$ cat src/rtl/nand_netlist_sequencer.sv
`default_nettype none
// ============================================================================
// Module   : nand_netlist_sequencer
// Purpose  : Bit-serial evaluator that steps a stored list of 2-input NAND
//            instructions {dst, srcA, srcB} through one shared NAND, one
//            instruction per clock, against a small bit register file.
// Revision : 1.0 - initial release
// ============================================================================
module nand_netlist_sequencer #(
    parameter  int NBITS      = 16,
    parameter  int PROG_DEPTH = 32,
    localparam int c_IW       = $clog2(NBITS),
    localparam int c_PW       = $clog2(PROG_DEPTH),
    localparam int c_LW       = $clog2(PROG_DEPTH + 1)
) (
    input  logic              C,
    input  logic              R,
    input  logic              start,
    input  logic [c_LW-1:0]   len,
    input  logic              prog_we,
    input  logic [c_PW-1:0]   prog_addr,
    input  logic [3*c_IW-1:0] prog_wdata,
    input  logic              in_we,
    input  logic [c_IW-1:0]   in_addr,
    input  logic              in_data,
    input  logic [c_IW-1:0]   rd_addr,
    output logic              rd_data,
    output logic              busy,
    output logic              done
);

    typedef enum logic [1:0] {
        S_IDLE = 2'd0,
        S_RUN  = 2'd1,
        S_DONE = 2'd2
    } state_t;

    // ------------------------------------------------------------------------
    // Storage and sequencing state
    // ------------------------------------------------------------------------
    logic [3*c_IW-1:0] r_prog [PROG_DEPTH];   // instruction memory, never reset
    logic [NBITS-1:0]  r_regs;                // bit register file
    state_t            r_state;
    logic [c_PW-1:0]   r_pc;
    logic [c_LW-1:0]   r_len;

    state_t            w_state_next;
    logic [c_PW-1:0]   w_pc_next;
    logic [c_LW-1:0]   w_len_next;

    logic [c_LW-1:0]   w_len_clamped;
    logic              w_last;
    logic [3*c_IW-1:0] w_instr;
    logic [c_IW-1:0]   w_dst;
    logic [c_IW-1:0]   w_src_a;
    logic [c_IW-1:0]   w_src_b;
    logic              w_op_a;
    logic              w_op_b;
    logic              w_nand;
    logic              w_dst_ok;
    logic              w_in_ok;
    logic              w_prog_ok;

    // Register indices beyond NBITS read as 0 and are never written; the
    // comparison is done at 32 bits so it also works for non-power-of-two sizes.
    function automatic logic f_idx_ok(input logic [c_IW-1:0] idx);
        return 32'(idx) < 32'(NBITS);
    endfunction

    // Requests longer than the memory run the whole memory exactly once.
    assign w_len_clamped = (32'(len) > 32'(PROG_DEPTH)) ? c_LW'(PROG_DEPTH) : len;

    // Last instruction of the run when pc reaches len-1 (len is never 0 in RUN).
    assign w_last = (c_LW'(r_pc) == (r_len - c_LW'(1)));

    // Instruction decode: dst in the MSBs, then srcA, then srcB.
    assign w_instr = r_prog[r_pc];
    assign w_dst   = w_instr[3*c_IW-1:2*c_IW];
    assign w_src_a = w_instr[2*c_IW-1:c_IW];
    assign w_src_b = w_instr[c_IW-1:0];

    // Operands come from the register file as it stood before this edge, so a
    // dst that aliases a source still sees the old value.
    assign w_op_a   = f_idx_ok(w_src_a) ? r_regs[w_src_a] : 1'b0;
    assign w_op_b   = f_idx_ok(w_src_b) ? r_regs[w_src_b] : 1'b0;
    assign w_nand   = ~(w_op_a & w_op_b);
    assign w_dst_ok = f_idx_ok(w_dst);

    assign w_in_ok   = f_idx_ok(in_addr);
    assign w_prog_ok = 32'(prog_addr) < 32'(PROG_DEPTH);

    // Host read port is purely combinational.
    assign rd_data = f_idx_ok(rd_addr) ? r_regs[rd_addr] : 1'b0;

    // ------------------------------------------------------------------------
    // State register: FSM state, program counter and latched length.
    // ------------------------------------------------------------------------
    always_ff @(posedge C) begin
        if (R) begin
            r_state <= S_IDLE;
            r_pc    <= '0;
            r_len   <= '0;
        end else begin
            r_state <= w_state_next;
            r_pc    <= w_pc_next;
            r_len   <= w_len_next;
        end
    end

    // Next-state logic and status outputs.
    always_comb begin
        w_state_next = r_state;
        w_pc_next    = r_pc;
        w_len_next   = r_len;
        busy         = 1'b0;
        done         = 1'b0;
        case (r_state)
            S_IDLE: begin
                if (start) begin
                    w_len_next   = w_len_clamped;
                    w_pc_next    = '0;
                    w_state_next = (w_len_clamped == '0) ? S_DONE : S_RUN;
                end
            end
            S_RUN: begin
                busy = 1'b1;
                if (w_last) begin
                    w_state_next = S_DONE;
                end else begin
                    w_pc_next = r_pc + c_PW'(1);
                end
            end
            S_DONE: begin
                busy         = 1'b1;
                done         = 1'b1;
                w_state_next = S_IDLE;
            end
            default: begin
                w_state_next = S_IDLE;
            end
        endcase
    end

    // Register file: host writes in IDLE, NAND results during RUN.
    always_ff @(posedge C) begin
        if (R) begin
            r_regs <= '0;
        end else if ((r_state == S_IDLE) && in_we && w_in_ok) begin
            r_regs[in_addr] <= in_data;
        end else if ((r_state == S_RUN) && w_dst_ok) begin
            r_regs[w_dst] <= w_nand;
        end
    end

    // Instruction memory load; only in IDLE, and reset blocks the write.
    always_ff @(posedge C) begin
        if (!R && (r_state == S_IDLE) && prog_we && w_prog_ok) begin
            r_prog[prog_addr] <= prog_wdata;
        end
    end

endmodule
`default_nettype wire

$ cat config.mk
export PLATFORM = ihp-sg13g2
export DESIGN_NAME = nand_netlist_sequencer
export DESIGN_NICKNAME = d
export VERILOG_FILES = /design/src/rtl/nand_netlist_sequencer.sv
export SDC_FILE = /design/constraint.sdc
export NUM_CORES = 1
export LEC_CHECK = 0
export BUFFER_PORTS_ARGS = -buffer_cell sg13g2_buf_2
export CORE_ASPECT_RATIO = 0.9
export CORE_UTILIZATION = 56
export CTS_CLUSTER_DIAMETER = 120
export DETAILED_ROUTE_END_ITERATION = 10
export GPL_ROUTABILITY_DRIVEN = 0
export PLACE_DENSITY = 0.72
export SLEW_MARGIN = 20
export SYNTH_ARGS = -nofsm -noshare
export SYNTH_HDL_FRONTEND = slang
export SYNTH_SLANG_ARGS = --single-unit
$ cat constraint.sdc
create_clock -name C -period 2.65 [get_ports C]
set_input_delay 0.6625 -clock C [delete_from_list [all_inputs] [get_ports C]]
set_output_delay 0.6625 -clock C [all_outputs]
set_load 0.01 [all_outputs]
==> run_results.csv <==
group,metric,value,unit
place,portBuffers,39,
drt,dr_total_vias,13100,
clock_tree,cts_setup_buffers,0,
clock_tree,cts_buffers,62,
yosys,synth_top_cell_area_share,53.5,%
sta,final.period_utilization,92.6,%
yosys,synth_ff_type,"dfrbpq_1",
yosys,synth_comb_area_leader,"multiplexers",
global_route,grt_max_degree,9,
die,io_pins,40,
sta,slew_headroom,82.8,%
finish,diodes,0,
die,chipWidth,311,µm
sta,drv_fanout,0,
drt,postRouteWirelength,69600,µm
drt,drc,0,
yosys,synthDistinctLibCells,37,
sta,rsz0062_at_grt,"no",
clock_tree,cts_hold_buffers,0,
sta,fin_tns_setup,0,ns
die,nWellTaps,0,
worst_setup_path,crit_required,2.87,ns
global_route,antenna_found_initial,0,
clock_tree,insertion_delay,0.35,ns
sta,fin_skew,0.0124,ns
yosys,synth_seq_area_share,53.5,%
drt,vias_per_cell,6.32,
drt,wl_per_cell,33.4,µm
finish,drive_gt1_share,7.88,%
worst_setup_path,cp_data_arrival_time,2.68,ns
yosys,synth_top_cell_by_area,"dfrbpq_1",
clock_tree,clkSlewWorstSetupHoldPaths,0.03,ns
yosys,yosys_warnings,1,
place,placedCellCount,2015,
die,coreArea,67600,µm²
worst_setup_path,r2r_slack,0.20,ns
finish,nets,2116,
clock_tree,clkSinkCount,418,
place,hpwl,52000,µm
pwr,max-vdd-ir-drop,6.18,mV
yosys,synth_compound_area_share,2.52,%
global_route,grt_pass1_vias,13700,
sta,fmax,0.408,GHz
sta,worst_pin_slew,0.432,ns
yosys,synth_area,38300,µm²
yosys,ys_seq_elements,418,
pwr,power_density,367,nW/µm²
sta,finalSetupViolCount,0,
pwr,leakage,1770,nW
outcome,status,"complete, no violations",
yosys,synth_xor_area_share,0.227,%
global_route,gr-total-overflow,0,
die,initial_core_util,56.7,%
job,drv_cap,0,
yosys,yosys.area_share.simple,6.46,%
drt,postRouteAntennaNets,0,
drt,firstDrtPassIters,4,
finish,area_delta_synth_final,15.2,%
die,core.rowCount,65,
worst_setup_path,crit_type,"reg2reg",
worst_setup_path,crit_path_max_fanout,8,
yosys,netlist_top_cells_area,"dfrbpq_1 53%, mux2_1 20%, mux4_1 11%, buf_1 2.0%, o21ai_1 1.6%",
worst_setup_path,cp-end-kind,"register",
drt,dr.first_iter.drc_count,645,
clock_tree,root_buffer,"buf_8",
finish,fin_cells,2081,
clock_tree,clockBufferDepth,3,
die,die_h,283,µm
yosys,avgSynthCellArea,24.8,µm²
global_route,grt_use_total,10.1,%
global_route,grt_pass1_wl,103000,µm
worst_setup_path,critPathLaunchType,"register",
sta,period_minus_slack,2.45,ns
min_path,hold_path.class,"reg2reg",
clock_tree,cts_max_level,3,
die,dieArea,87900,µm²
sta,drv_slew,0,
sta,hold_viol,0,
yosys,netlist_instances,1547,
clock_tree,cts_tree,"done",
yosys,synth.mux.area_fraction,31.4,%
## synthesized netlist by cell type, types with 4 or more instances
master    count
a221oi_1      6
dfrbpq_1    418
nor3_1       32
mux2_1      425
buf_16        9
nand2b_1     24
mux4_1      111
nor2_1       63
buf_8        18
nand3b_1     12
nor3_2        4
o21ai_1      69
buf_2        39
a22oi_1       6
or4_1         4
or2_1        14
nor4_1        5
a21oi_1      16
mux2_2        4
buf_1       107
nand2_1      54
nand3_1      14
and2_1       11
inv_1        18
or3_1        15
nor2b_1      18
buf_4        13
## per-stage QoR
stage | cell area (µm²) | util, % | total power, mW | hold slack (ns) | setup WS, ns
global placement | 41300 | 61.1 | 11.0 | 0.281 | 0.255
CTS | 44100 | 65.3 | 16.2 | 0.287 | 0.139
finish | 44100 | 65.3 | 16.2 | 0.286 | 0.197
global route | 44100 | 65.3 | 16.6 | 0.306 | 0.0727
detailed placement | 41300 | 61.1 | 11.1 | 0.278 | 0.186
floorplan | 41300 | - | 10.8 | 0.260 | 0.653
## path summary, 6_finish.rpt
path,end,start,cells after the start
max,r_regs[6],register,13
min,r_state[1],r_state[1],1
max reg2reg,r_regs[6],register,13
min reg2reg,r_state[1],r_state[1],1
## layout by cell type (no fill, tap or decap), types with 2 or more instances in the layout
master,n
xnor2_1,3
dfrbpq_1,417
buf_4,7
buf_2,60
nor3_2,4
mux2_2,4
tiehi,418
a21oi_1,16
buf_1,154
inv_2,2
a22oi_1,6
nor2b_1,18
nor2_1,63
nand4_1,3
a221oi_1,6
xor2_1,3
buf_8,25
nand3b_1,12
mux4_1,111
o21ai_1,69
or2_1,14
nand2b_1,24
mux2_1,425
buf_16,57
and2_1,11
a21oi_2,2
nand2_1,54
or4_1,4
inv_1,18
nand3_1,14
nor3_1,32
nor4_1,5
or3_1,15
## worst max-delay path, cell delays in order, from the launching register on
cell,delay [ns]
dfrbpq_1,0.31
buf_2,0.18
buf_4,0.16
mux2_1,0.19
nor3_2,0.08
nor3_1,0.09
a22oi_1,0.20
o21ai_1,0.20
a221oi_1,0.20
a22oi_1,0.12
a221oi_1,0.25
buf_8,0.14
buf_1,0.13
o21ai_1,0.09
## cell families (layout without fill, tap and decap cells)
kind of cell	count (synthesis)	count (layout)
buffers and inverters	206	323
and+or+nand+nor	276	276
muxes	540	540
DFF	418	418
other	1	418
xor gates and xnor gates	6	6
AOI/OAI and AO/OA	100	100
## final cells by class
type / instances / area [µm²]
fillers: 3015 / 23500
flip-flops and latches: 418 / 20500
multi-input cells: 922 / 15500
tie cells: 418 / 3030
clock buffers: 66 / 2800
repair buffers: 237 / 2140
inverters: 20 / 112
## metal layers
layer,track usage [%],share of wire [%],wire length [µm]
Metal5,0,0.0057,4
Metal4,0.237,2.7,1860
Metal3,16.7,46,31800
Metal2,24.3,52,35900
## power by group
| group | internal (mW) | total (mW) | switching (mW) |
|---|---|---|---|
| sequential | 9.49 | 9.75 | 0.256 |
| clock | 3.35 | 5.17 | 1.82 |
| combinational | 0.717 | 1.26 | 0.547 |
## repair_timing
action                                  in CTS  in global routing
resized for setup                            0                  1
endpoints found under the setup margin       0                  7
hold endpoints to repair                     0                  0
## registers in the layout, indices dropped and copies added (netlist names), named ones only
signal,flops
r_prog,384
r_regs,16
r_len,6
r_pc,5
r_state,2
No activity file was read; power rests on OpenSTA's default activity.
